--- config.mk ---
export PLATFORM = ihp-sg13g2
export DESIGN_NAME = eth_tx_arbiter_flat
export DESIGN_NICKNAME = d
export VERILOG_FILES = /design/src/rtl/eth_tx_arbiter_if.sv /design/src/rtl/eth_tx_arbiter.sv /design/src/flat_wrapper.sv
export SDC_FILE = /design/constraint.sdc
export NUM_CORES = 1
export LEC_CHECK = 0
export BUFFER_PORTS_ARGS = -buffer_cell sg13g2_buf_2
export CORE_MARGIN = 20
export CORE_UTILIZATION = 60
export CTS_BUF_LIST = sg13g2_buf_8 sg13g2_buf_16
export DETAILED_ROUTE_END_ITERATION = 8
export PLACE_DENSITY = 0.95
export SLEW_MARGIN = 30
export SYNTH_ARGS = -nofsm -noshare
export SYNTH_HDL_FRONTEND = slang
export SYNTH_SLANG_ARGS = --single-unit
--- constraint.sdc ---
create_clock -name i_clk -period 1.85 [get_ports i_clk]
set_input_delay 0.2775 -clock i_clk [delete_from_list [all_inputs] [get_ports i_clk]]
set_output_delay 0.2775 -clock i_clk [all_outputs]
set_load 0.02 [all_outputs]
--- src/rtl/eth_tx_arbiter_if.sv ---
// Request / TX-tap / status bundle for eth_tx_arbiter.
//   master : packet sources and MAC side (drives requests and the TX tap, observes status)
//   slave  : the arbiter (samples requests and the TX tap, drives select and status)
//   i_arp_req, i_ping_req, i_udp_req : per-source "packet ready", held until first beat accepted
//   i_tx_vld, i_tx_sop, i_tx_eop     : tap of the muxed TX stream after the output switch
//   i_tx_rdy                         : MAC ready; beat accepted when vld & rdy
//   o_pkt_type                       : source select (NONE 0, ARP 1, UDP 2, PING 3)
//   o_busy, o_timeout                : not-idle flag, one-cycle forced-release pulse
//   o_pkt_cnt, o_to_cnt              : completed packets (wraps), forced releases (saturates)
interface eth_tx_arbiter_if;
  logic        i_arp_req;
  logic        i_ping_req;
  logic        i_udp_req;
  logic        i_tx_vld;
  logic        i_tx_sop;
  logic        i_tx_eop;
  logic        i_tx_rdy;
  logic [1:0]  o_pkt_type;
  logic        o_busy;
  logic        o_timeout;
  logic [15:0] o_pkt_cnt;
  logic [7:0]  o_to_cnt;

  modport master (
    output i_arp_req, i_ping_req, i_udp_req, i_tx_vld, i_tx_sop, i_tx_eop, i_tx_rdy,
    input  o_pkt_type, o_busy, o_timeout, o_pkt_cnt, o_to_cnt
  );

  modport slave (
    input  i_arp_req, i_ping_req, i_udp_req, i_tx_vld, i_tx_sop, i_tx_eop, i_tx_rdy,
    output o_pkt_type, o_busy, o_timeout, o_pkt_cnt, o_to_cnt
  );
endinterface

--- src/rtl/eth_tx_arbiter.sv ---
// Ethernet TX source arbiter: picks one of ARP / PING / UDP, holds the output switch on it
// until the packet's eop is accepted (or an idle timeout forces release), then inserts a
// fixed PT_NONE gap before arbitrating again.
//   i_clk : clock, rising edge
//   i_rst : asynchronous active-high reset
//   bus   : eth_tx_arbiter_if.slave (requests, TX tap, select and status outputs)
module eth_tx_arbiter #(
  parameter int unsigned TIMEOUT_CYC = 1024,
  parameter int unsigned GAP_CYC     = 2,
  parameter int unsigned STARVE_MAX  = 4
) (
  input  logic            i_clk,
  input  logic            i_rst,
  eth_tx_arbiter_if.slave bus
);

  localparam logic [1:0] PtNone = 2'd0;
  localparam logic [1:0] PtArp  = 2'd1;
  localparam logic [1:0] PtUdp  = 2'd2;
  localparam logic [1:0] PtPing = 2'd3;

  localparam int unsigned IdleW   = (TIMEOUT_CYC > 2) ? $clog2(TIMEOUT_CYC) : 1;
  localparam int unsigned StarveW = (STARVE_MAX < 1) ? 1 : $clog2(STARVE_MAX + 1);

  typedef enum logic [1:0] {StIdle, StGrant, StXfer, StGap} state_e;

  state_e               state_q, state_d;
  logic [1:0]           type_q, type_d;
  logic [StarveW-1:0]   starve_q, starve_d;
  logic [IdleW-1:0]     idle_q, idle_d;
  logic [3:0]           gap_q, gap_d;
  logic [15:0]          pkt_cnt_q, pkt_cnt_d;
  logic [7:0]           to_cnt_q, to_cnt_d;
  logic                 timeout_q, timeout_d;

  logic       beat_acc;
  logic       any_req;
  logic       active;
  logic       expire;
  logic       pkt_done;
  logic [1:0] winner;

  assign beat_acc = bus.i_tx_vld & bus.i_tx_rdy;
  assign any_req  = bus.i_arp_req | bus.i_ping_req | bus.i_udp_req;
  assign active   = (state_q == StGrant) || (state_q == StXfer);
  // Any accepted beat restarts the idle window, so an eop landing on the expiry cycle wins.
  assign expire   = active && !beat_acc && (idle_q == IdleW'(TIMEOUT_CYC - 1));
  assign pkt_done = beat_acc && bus.i_tx_eop &&
                    (((state_q == StGrant) && bus.i_tx_sop) || (state_q == StXfer));

  // Fixed priority with a starvation override for UDP.
  always_comb begin
    winner = PtNone;
    if (bus.i_udp_req && (starve_q == StarveW'(STARVE_MAX))) begin
      winner = PtUdp;
    end else if (bus.i_arp_req) begin
      winner = PtArp;
    end else if (bus.i_ping_req) begin
      winner = PtPing;
    end else if (bus.i_udp_req) begin
      winner = PtUdp;
    end
  end

  // State register
  always_ff @(posedge i_clk or posedge i_rst) begin
    if (i_rst) begin
      state_q <= StIdle;
    end else begin
      state_q <= state_d;
    end
  end

  // Next-state logic
  always_comb begin
    state_d = state_q;
    unique case (state_q)
      StIdle: begin
        if (any_req) state_d = StGrant;
      end
      StGrant: begin
        // Beats without sop are ignored here; only a real packet start moves on.
        if (beat_acc && bus.i_tx_sop) begin
          state_d = bus.i_tx_eop ? StGap : StXfer;
        end else if (expire) begin
          state_d = StGap;
        end
      end
      StXfer: begin
        if (beat_acc && bus.i_tx_eop) begin
          state_d = StGap;
        end else if (expire) begin
          state_d = StGap;
        end
      end
      StGap: begin
        if (gap_q == 4'(GAP_CYC - 1)) state_d = StIdle;
      end
      default: state_d = StIdle;
    endcase
  end

  // Output logic
  always_comb begin
    bus.o_pkt_type = active ? type_q : PtNone;
    bus.o_busy     = (state_q != StIdle);
    bus.o_timeout  = timeout_q;
    bus.o_pkt_cnt  = pkt_cnt_q;
    bus.o_to_cnt   = to_cnt_q;
  end

  // Datapath next-state
  always_comb begin
    type_d    = type_q;
    starve_d  = starve_q;
    if ((state_q == StIdle) && any_req) begin
      type_d = winner;
      if (winner == PtUdp) begin
        starve_d = '0;
      end else if (bus.i_udp_req && (starve_q != StarveW'(STARVE_MAX))) begin
        starve_d = starve_q + 1'b1;
      end
    end

    idle_d    = (active && !beat_acc && !expire) ? idle_q + 1'b1 : '0;
    gap_d     = ((state_q == StGap) && (state_d == StGap)) ? gap_q + 4'd1 : 4'd0;
    pkt_cnt_d = pkt_cnt_q + {15'd0, pkt_done};
    timeout_d = expire;
    to_cnt_d  = (expire && (to_cnt_q != 8'hFF)) ? to_cnt_q + 8'd1 : to_cnt_q;
  end

  always_ff @(posedge i_clk or posedge i_rst) begin
    if (i_rst) begin
      type_q    <= PtNone;
      starve_q  <= '0;
      idle_q    <= '0;
      gap_q     <= 4'd0;
      pkt_cnt_q <= 16'd0;
      to_cnt_q  <= 8'd0;
      timeout_q <= 1'b0;
    end else begin
      type_q    <= type_d;
      starve_q  <= starve_d;
      idle_q    <= idle_d;
      gap_q     <= gap_d;
      pkt_cnt_q <= pkt_cnt_d;
      to_cnt_q  <= to_cnt_d;
      timeout_q <= timeout_d;
    end
  end

endmodule
--- src/flat_wrapper.sv ---
// flat-port wrapper written by rule: the top's interface ports become plain ports
module eth_tx_arbiter_flat 
#(
  parameter int unsigned TIMEOUT_CYC = 1024,
  parameter int unsigned GAP_CYC     = 2,
  parameter int unsigned STARVE_MAX  = 4
)
  (i_clk, i_rst, bus_i_arp_req, bus_i_ping_req, bus_i_udp_req, bus_i_tx_vld, bus_i_tx_sop, bus_i_tx_eop, bus_i_tx_rdy, bus_o_pkt_type, bus_o_busy, bus_o_timeout, bus_o_pkt_cnt, bus_o_to_cnt);
  eth_tx_arbiter_if bus_i ();
  input  logic i_clk;
  input  logic i_rst;
  input wire logic [$bits(bus_i.i_arp_req)-1:0] bus_i_arp_req;
  input wire logic [$bits(bus_i.i_ping_req)-1:0] bus_i_ping_req;
  input wire logic [$bits(bus_i.i_udp_req)-1:0] bus_i_udp_req;
  input wire logic [$bits(bus_i.i_tx_vld)-1:0] bus_i_tx_vld;
  input wire logic [$bits(bus_i.i_tx_sop)-1:0] bus_i_tx_sop;
  input wire logic [$bits(bus_i.i_tx_eop)-1:0] bus_i_tx_eop;
  input wire logic [$bits(bus_i.i_tx_rdy)-1:0] bus_i_tx_rdy;
  output wire logic [$bits(bus_i.o_pkt_type)-1:0] bus_o_pkt_type;
  output wire logic [$bits(bus_i.o_busy)-1:0] bus_o_busy;
  output wire logic [$bits(bus_i.o_timeout)-1:0] bus_o_timeout;
  output wire logic [$bits(bus_i.o_pkt_cnt)-1:0] bus_o_pkt_cnt;
  output wire logic [$bits(bus_i.o_to_cnt)-1:0] bus_o_to_cnt;
  assign bus_i.i_arp_req = bus_i_arp_req;
  assign bus_i.i_ping_req = bus_i_ping_req;
  assign bus_i.i_udp_req = bus_i_udp_req;
  assign bus_i.i_tx_vld = bus_i_tx_vld;
  assign bus_i.i_tx_sop = bus_i_tx_sop;
  assign bus_i.i_tx_eop = bus_i_tx_eop;
  assign bus_i.i_tx_rdy = bus_i_tx_rdy;
  assign bus_o_pkt_type = bus_i.o_pkt_type;
  assign bus_o_busy = bus_i.o_busy;
  assign bus_o_timeout = bus_i.o_timeout;
  assign bus_o_pkt_cnt = bus_i.o_pkt_cnt;
  assign bus_o_to_cnt = bus_i.o_to_cnt;
  eth_tx_arbiter #(.TIMEOUT_CYC(TIMEOUT_CYC), .GAP_CYC(GAP_CYC), .STARVE_MAX(STARVE_MAX)) u_core (.i_clk(i_clk), .i_rst(i_rst), .bus(bus_i));
endmodule
==> results of run 1 <==
==> kinds of logic after synthesis <==
kind of cell              count (synthesis)
and+or+nand+nor                         100
DFF                                      46
xor gates and xnor gates                 31
AOI/OAI and AO/OA                        18
buffers and inverters                     7
muxes                                     4
==> path summary, 6_finish.rpt <==
path / cells past startpoint / end / from / slack, ns
max: 5 / u_core.bus.o_to_cnt[4] / u_core.state_q[0] / 0.53
min: 1 / u_core.bus.o_pkt_cnt[15] / u_core.bus.o_pkt_cnt[15] / 0.28
max reg2reg: 5 / u_core.bus.o_to_cnt[4] / u_core.state_q[0] / 0.53
min reg2reg: 1 / u_core.bus.o_pkt_cnt[15] / u_core.bus.o_pkt_cnt[15] / 0.28
max in group asynchronous: 3 / u_core.idle_q[3] / i_rst / 1.10
min in group asynchronous: 2 / u_core.bus.o_pkt_cnt[14] / i_rst / 0.45
==> layout by cell type, fill, tap and decap left out <==
master | netlist | final
nand4_1 | 9 | 9
nor2b_1 | 3 | 3
nand2b_1 | 5 | 5
a21oi_1 | 3 | 3
a21oi_2 | 1 | 1
and4_1 | 4 | 4
xor2_1 | 11 | 11
nor2_1 | 20 | 20
inv_1 | 6 | 8
dfrbpq_1 | 46 | 46
a21o_1 | 4 | 4
or2_1 | 5 | 5
and2_1 | 8 | 8
and4_2 | 1 | 1
nand2_1 | 20 | 20
nor3_2 | 2 | 2
buf_2 | 1 | 36
buf_1 | 0 | 6
o21ai_1 | 9 | 9
nor4_1 | 2 | 2
nand3b_1 | 1 | 1
a22oi_1 | 1 | 1
xnor2_1 | 20 | 20
and3_1 | 3 | 3
mux2_1 | 4 | 4
nand3_1 | 16 | 16
nand2_2 | 1 | 1
buf_8 | 0 | 9
==> worst max-delay path, delay by kind of cell (launching register included) <==
family,cells,cell delay (ns)
xor+xnor,2,0.33
flops,1,0.26
simple gates,3,0.60
==> metal layers <==
metal   GRT usage (%)  routed length, um  part of all wire (%)
Metal2          18.65               3936                    61
Metal3          8.056               2225                    35
Metal4        0.09921                227                   3.5
Metal5              0                 14                  0.22
==> cell type report <==
cell class                 instances  share of cell area [%]
timing repair buffer              42                   8.222
multi-input combinational        153                   36.03
inverter                           6                  0.7255
sequential                        46                   50.06
clock buffer                       9                   4.716
clock inverter                     2                  0.2418
==> through the flow <==
step / setup WS (ns) / area (sq um) / utilization (%) / hold slack [ns] / power (W)
floorplan: 0.5613 / 3917 / - / 0.2794 / 0.001925
global placement: 0.5834 / 4278 / 70.18 / 0.2706 / 0.002050
detailed placement: 0.5168 / 4278 / 70.18 / 0.2721 / 0.002069
CTS: 0.5376 / 4502 / 73.84 / 0.2795 / 0.002661
global route: 0.4313 / 4502 / 73.84 / 0.2974 / 0.002753
finish: 0.5344 / 4502 / 73.84 / 0.2753 / 0.002651
==> registers in the layout, indices dropped and copies added, names as in the netlist <==
register	cells
u_core.bus.o_pkt_cnt	16
u_core.type_q	2
u_core.gap_q	4
u_core.state_q	2
u_core.starve_q	3
u_core.idle_q	10
u_core.bus.o_to_cnt	8
u_core.bus.o_timeout	1
==> report_power, final <==
part           internal (W)  switching (W)  total, W
clock              0.000360       0.000230  0.000590
sequential          0.00154       0.000102   0.00164
combinational      0.000182       0.000238  0.000420
total               0.00208       0.000570   0.00265
==> flow_summary.yaml, run 1 <==
timing:
  slew_headroom_pct: 89.83
  slew_viol_final: 0
  fmax_mhz: 760.1
  finalSetupViolations: 0
  fin_skew_ns: 0.002440
  tns_ns: 0
  finalHoldViolCount: 0
  fin_crit_sh_pct: 71.12
  tightest_slew_ns: 0.2551
  period_needed_ns: 1.316
  rsz0062_at_grt: "no"
  drv_fanout: 0
yosys:
  syn_area_sq_mm: 0.003917
  synth_nets: 215
  yosys.area_share.simple_pct: 23.34
  synth.top_cells.by_count: "dfrbpq_1 (46), nand2_1 (20), nor2_1 (20), xnor2_1 (20), nand3_1 (16)"
  synthTopCellsByArea: "dfrbpq_1 (58%), xnor2_1 (7.4%), xor2_1 (4.1%)"
  synth_compound_area_share_pct: 4.723
  yosysMostFrequentCell: "dfrbpq_1"
  ys_ff_latch: 46
  synthDistinctLibCells: 26
  syn_area_per_cell_sq_um: 19.02
  yosys.area.top_type: "dfrbpq_1"
  netlist_instances: 206
  synth-xor-area-share_pct: 11.49
  synthMuxAreaShare_pct: 1.853
  yosysSeqAreaShare_pct: 57.53
  synth_comb_area_leader: "simple AND/OR/NAND/NOR gates"
  yosysWarningCount: 1
  synth_ff_type: "dfrbpq_1"
  synth.top_cell.area_share_pct: 57.53
floorplan:
  chipWidth_um: 120.8
  die_h_um: 120.8
  core.rowCount: 20
  nWellTaps: 0
  dieArea_sq_mm: 0.01459
  pin_count: 37
  initial_core_util_pct: 64.26
  coreArea_sq_mm: 0.006096
global_route:
  grt-ovfl-total: 0
  grt_pass1_wl_um: 10170
  antenna_found_initial: 0
  grtUsageTotal_pct: 6.356
  grt_max_degree: 9
  grt_pass1_vias: 1585
drt:
  drt_iter0_drc: 72
  drc: 0
  viasPerCell: 6.376
  drtAntennaViolNets: 0
  routed_wl_um: 6404
  vias: 1645
  drt_first_pass_iters: 4
  routedWlPerCell_um: 24.82
placed_design:
  numPortBuffers: 36
  hpwl_um: 4873
  gp_congestion: 0.4640
  place_inst: 247
cells_and_area:
  drive_above_1_share_pct: 19.38
  n_fill_cell: 249
  nNetsFinal: 267
  multiInputGateArea_sq_mm: 0.001622
  num_antenna_cells: 0
  regArea_sq_mm: 0.002253
  fin_cells: 258
  syn_to_final_growth_pct: 14.91
power:
  p_leak_nw: 131.1
  peakVddDrop_mv: 2.632
  p_per_area_mw_per_mm2: 588.9
worst_setup_path:
  cpPeakStageDelay_ns: 0.26
  cp-end-kind: "flip-flop"
  arrival_ns: 1.36
  crit_path_top_delay_cell: "dfrbpq_1"
  crit_type: "reg -> reg"
  critPathLaunchType: "flip-flop"
  required_ns: 1.90
  path_cells: "xor2_1 -> nand2_2 -> nor3_2 -> nand4_1 -> xnor2_1"
  crit_path_max_fanout: 8
clocking:
  clock_sinks: 46
  post_cts_resized: 0
  post-cts-setup-buffer-count: 0
  htreeDepth: 3
  cts_tree: "built"
  path_clk_slew_ns: 0.03
  numCtsBuffers: 9
  hold_buffers: 0
  cts-root-buf: "buf_8"
  clkLatencyLatePin_ns: 0.17
  clk_path_buf_depth: 2
status:
  status: "complete, no violations"
job:
  max-cap-violations: 0
min_path:
  hold_path.class: "reg -> reg"
No activity file was read; power rests on OpenSTA's default activity.
==> run 2, diff against run 1 <==
Settings changed: CORE_UTILIZATION 60 to 50, PLACE_DENSITY 0.95 to 0.86.
Clock period 1.85 ns to 1.12 ns, I/O delays scaled along.
==> run 2 against run 1 <==
Compared with the run above: clock power grew 76%; cell area is 6.5% higher; critical path depth up 1; critical endpoint is now u_core.bus.o_to_cnt[2]; highest routed layer is now Metal4.
==> flow_summary.yaml, run 2 (same netlist as run 1, synthesis figures left out) <==
timing:
  slew_headroom_pct: 89.52
  fin_skew_ns: 0.001842
  tns_ns: 0
  rsz0062_at_grt: "yes"
  slew_viol_final: 0
  whs_ns: 0.1905
  fin_ws_ns: 0.001085
  finalSetupViolations: 0
  period_needed_ns: 1.119
  fin_crit_sh_pct: 99.90
  finalHoldViolCount: 0
  fmax_mhz: 893.7
  tightest_slew_ns: 0.2627
  drv_fanout: 0
drt:
  drtAntennaViolNets: 0
  drc: 0
  routedWlPerCell_um: 23.43
  dr_wl_metal4_um: 82
  drt_first_pass_iters: 4
  vias: 1622
  viasPerCell: 5.632
  drt_iter0_drc: 81
  routed_wl_um: 6749
  drt-metal2-wl_um: 4187
  wl_metal3_um: 2478
clocking:
  path_clk_slew_ns: 0.03
  htreeDepth: 3
  clkLatencyLatePin_ns: 0.17
  clock_sinks: 46
  cts_tree: "built"
  clk_path_buf_depth: 2
  numCtsBuffers: 9
  cts-root-buf: "buf_8"
worst_setup_path:
  crit_type: "reg -> reg"
  cpPeakStageDelay_ns: 0.19
  crit_path_top_delay_cell: "and4_2"
  arrival_ns: 1.17
  crit_family: "simple AND/OR/NAND/NOR gates"
  crit_top_cell: "nand3_1"
  critPathBufInv: 1
  crit_path_max_fanout: 3
  required_ns: 1.17
  path_cells: "and4_2 -> nand3_1 -> nor3_2 -> buf_2 -> nand3_1 -> mux2_1"
  cp-end-kind: "flip-flop"
  critPathLaunchType: "flip-flop"
placed_design:
  numPortBuffers: 36
  place_ws_ns: -0.005001
  hpwl_um: 5149
  gp_congestion: 0.4809
floorplan:
  pin_count: 37
  initial_core_util_pct: 53.33
  nWellTaps: 0
  die_h_um: 128.5
  dieArea_sq_mm: 0.01652
  core.rowCount: 22
  coreArea_sq_mm: 0.007345
  chipWidth_um: 128.5
global_route:
  grt-ovfl-total: 0
  grt_pass1_vias: 1705
  grtUsageTotal_pct: 5.855
  antenna_found_initial: 0
  grt_pass1_wl_um: 10680
  grt_max_degree: 9
power:
  p_per_area_mw_per_mm2: 942.0
  p_leak_nw: 188.4
  peakVddDrop_mv: 11.35
cells_and_area:
  n_fill_cell: 367
  drive_above_1_share_pct: 24.31
  largest_register_ffs: 16
  nNetsFinal: 292
  final_cell_mix: "dfrbpq_1 (41), buf_2 (40), buf_1 (24)"
  num_antenna_cells: 0
  syn_to_final_growth_pct: 22.37
  layout_commonest_cell: "dfrbpq_1"
status:
  status: "complete, no violations"
min_path:
  hold_path.class: "in -> reg"
job:
  max-cap-violations: 0
run 2: final timing paths:
| path | start | end | slack (ns) | cells after the start |
|---|---|---|---|---|
| worst max-delay path | u_core.idle_q[3] | u_core.bus.o_to_cnt[2] | 0.001 | 6 |
| worst min-delay path | bus_i_udp_req | u_core.type_q[1] | 0.19 | 3 |
| worst max register to register | u_core.idle_q[3] | u_core.bus.o_to_cnt[2] | 0.001 | 6 |
| worst min register to register | u_core.bus.o_pkt_cnt[15] | u_core.bus.o_pkt_cnt[15] | 0.28 | 1 |
| max in group asynchronous | i_rst | u_core.idle_q[1] | 0.54 | 4 |
| min in group asynchronous | i_rst | u_core.bus.o_to_cnt[1] | 0.28 | 2 |
run 2: worst min-delay path: stages:
cell and delay, ns:
buf_2 0.08, inv_1 0.03, a21oi_1 0.05
run 2: what timing repair did:
action | CTS | global route
resized for setup | 2 | 12
setup endpoints to repair | 3 | 18
setup buffers | 2 | 4
gates cloned | 0 | 0
hold buffers | 0 | 0
pin swaps | 2 | 8
run 2: power breakdown:
part           total [W]  internal (W)  switching (W)
clock network    0.00104      0.000610       0.000429
registers        0.00270       0.00255       0.000147
logic           0.000779      0.000341       0.000437
total            0.00452       0.00350        0.00101
run 2: per-layer routing:
layer | up-vias | global-route usage (%) | share of wire [%]
Metal1 | 897 | - | -
Metal3 | 18 | 7.808 | 37
Metal4 | 0 | 0 | 1.2
Metal2 | 707 | 16.72 | 62
Metal5 | - | 0 | 0
run 2: layout make-up:
type / count / area, sq um / share of cell area (%)
inverter: 6 / 34.47 / 0.7192
timing repair buffer: 67 / 607.8 / 12.68
multi-input combinational: 153 / 1638 / 34.18
clock inverter: 7 / 38.10 / 0.7949
sequential: 46 / 2263 / 47.20
clock buffer: 9 / 212.3 / 4.428
run 2: stage by stage:
step	util, %	total power [W]	area (sq um)	instances
finish	65.27	0.004515	4794	288
global route	65.27	0.004698	4794	288
CTS	64.18	0.004531	4714	284
detailed placement	60.52	0.003486	4445	266
global placement	60.52	0.003447	4445	266
floorplan	-	0.003189	3928	206
==> run 3, diff against run 2 <==
Settings changed: CORE_MARGIN 20 to 24.
==> run 3 against run 2 <==
Compared with the run above: the run now ends with negative setup slack unresolved; via count up 3.7%; core utilization fell by 0.35 points; final cell count rose by 0.35%; sequential share of layout area increased by 0.25 points; combinational power rose by 3.5%; fmax decreased by 5.2%; worst setup slack worse by 0.062 ns; hold slack got worse by 0.0016 ns; count of clock-buffer cells in the layout stayed put; die area up 13%; global-route usage decreased by 0.78 points; largest power group unchanged; highest routed layer unchanged.
==> flow_summary.yaml, run 3 (same netlist as run 1, synthesis figures left out) <==
status:
  status: "complete, but fails checks"
  violations: "negative setup slack"
power:
  p_leak_nw: 192.3
  p_sw_share_pct: 22.32
  power.switching_w: 0.001012
  p_clk_share_pct: 22.6
  p_seq_share_pct: 59.6
  comb_power_share_pct: 17.8
  p_per_area_mw_per_mm2: 950.8
  internal_power_w: 0.003521
  peakVddDrop_mv: 12.72
worst_setup_path:
  critPathLaunchType: "flip-flop"
  crit_path_max_fanout: 4
  ff2ff_path_depth: 6
  r2r_setup_slack_ns: -0.06
  arrival_ns: 1.24
  required_ns: 1.17
  crit_type: "reg -> reg"
  cp-end-kind: "flip-flop"
  rr_endpoint: "u_core.state_q[1]"
  rr_startpoint: "u_core.idle_q[0]"
clocking:
  path_clk_slew_ns: 0.03
  cts-root-buf: "buf_8"
  clkLatencyLatePin_ns: 0.17
  clk_path_buf_depth: 2
  htreeDepth: 3
  clock_sinks: 46
  cts_tree: "built"
  hold_buffers: 0
  numCtsBuffers: 9
floorplan:
  core.rowCount: 22
  pin_count: 37
  initial_core_util_pct: 53.33
  coreArea_sq_mm: 0.007345
  chipWidth_um: 136.5
  dieArea_sq_mm: 0.01864
  die_h_um: 136.5
  nWellTaps: 0
drt:
  viasPerCell: 5.820
  wl_metal3_um: 2492
  drt-metal2-wl_um: 4183
  drt_first_pass_iters: 4
  routedWlPerCell_um: 23.86
  drt_iter0_drc: 114
  routed_wl_um: 6895
  drc: 0
  vias: 1682
  dr_wl_metal4_um: 220
  drtAntennaViolNets: 0
timing:
  period_needed_ns: 1.181
  slew_viol_final: 0
  tns_ns: -0.1503
  fin_skew_ns: 0.003782
  slew_headroom_pct: 89.51
  fin_crit_sh_pct: 105.4
  drv_fanout: 0
  fin_ws_ns: -0.06055
  finalSetupViolations: 5
  finalHoldViolCount: 0
  rsz0062_at_grt: "yes"
  fmax_mhz: 847.1
  tightest_slew_ns: 0.2631
min_path:
  min_path_cells: 3
  timing.hold.worst.start: "bus_i_udp_req"
  whs_endpoint: "u_core.type_q[1]"
  hold_path.class: "in -> reg"
global_route:
  grtUsageTotal_pct: 5.071
  grt_pass1_wl_um: 10200
  grt_pass1_vias: 1683
  grt-ovfl-total: 0
  antenna_found_initial: 0
  grt_max_degree: 9
placed_design:
  hpwl_um: 5041
  place_ws_ns: -0.03020
  gp_congestion: 0.4769
  numPortBuffers: 36
  postPlaceCellArea_sq_mm: 0.004431
  place_inst: 264
cells_and_area:
  regArea_sq_mm: 0.002263
  multiInputGateArea_sq_mm: 0.001629
  nNetsFinal: 293
  syn_to_final_growth_pct: 21.72
  n_fill_cell: 348
  final_core_util_pct: 64.92
  largest_register_ffs: 16
  drive_above_1_share_pct: 22.84
  num_antenna_cells: 0
  final_cell_mix: "buf_2 (41), dfrbpq_1 (41), buf_1 (25)"
  fin_cells: 289
  stdcell_area_sq_mm: 0.004768
job:
  max-cap-violations: 0
[run 3: changes by cell type in the layout (fill, tap and decap cells not counted), sizes merged]
cell	change
buf	+1
[run 3: power groups by stage]
| stage | Clock (W) | Sequential (W) | Combinational, W |
|---|---|---|---|
| finish | 0.00103 | 0.00270 | 0.000806 |
| floorplan | 0 | 0.00272 | 0.000464 |
| CTS | 0.00104 | 0.00270 | 0.000795 |
| detailed placement | 0 | 0.00272 | 0.000760 |
| global route | 0.00111 | 0.00272 | 0.000896 |
| global placement | 0 | 0.00271 | 0.000737 |
[run 3: what timing repair did]
action,in CTS,in global routing
setup buffers,5,4
pin swaps,5,10
endpoints found under the setup margin,4,18
gates resized for setup,1,6
[run 3: area by class of cell]
type | count | area share, %
Timing Repair Buffer | 68 | 12.40
Clock buffer | 9 | 4.452
Inverter | 6 | 0.7230
Multi-Input combinational cell | 153 | 34.17
Clock inverter | 7 | 0.7991
Sequential cell | 46 | 47.45
[run 3: critical path, cell delays in order (launching register included)]
cell      delay [ns]
dfrbpq_2        0.19
and4_2          0.19
nand3_1         0.18
nor3_2          0.19
buf_2           0.14
nand2b_1        0.08
a21o_1          0.11
[run 3: worst max path at each step]
stage                                 start                  endpoint  slack, ns
after floorplan            u_core.idle_q[3]    u_core.bus.o_to_cnt[6]     -0.003
after global placement         bus_i_tx_eop   u_core.bus.o_pkt_cnt[6]       0.03
after detailed placement       bus_i_tx_eop   u_core.bus.o_pkt_cnt[6]      -0.03
after CTS                 u_core.state_q[1]  u_core.bus.o_pkt_cnt[10]      -0.02
after global routing       u_core.idle_q[0]         u_core.state_q[1]      -0.12
final                      u_core.idle_q[0]         u_core.state_q[1]      -0.06
[run 3: through the flow]
step	hold WS (ns)	power, W
after global routing	0.1969	0.004720
final	0.1889	0.004534
after global placement	0.2690	0.003444
after CTS	0.1789	0.004536
after floorplan	0.2585	0.003189
after detailed placement	0.2729	0.003483
[run 3: layer usage]
metal   vias up  global-route usage (%)  part of all wire (%)
Metal1      901                       -                     -
Metal4        0                       0                   3.2
Metal3       44                   7.295                    36
Metal5        -                       0                     0
Metal2      737                   13.75                    61
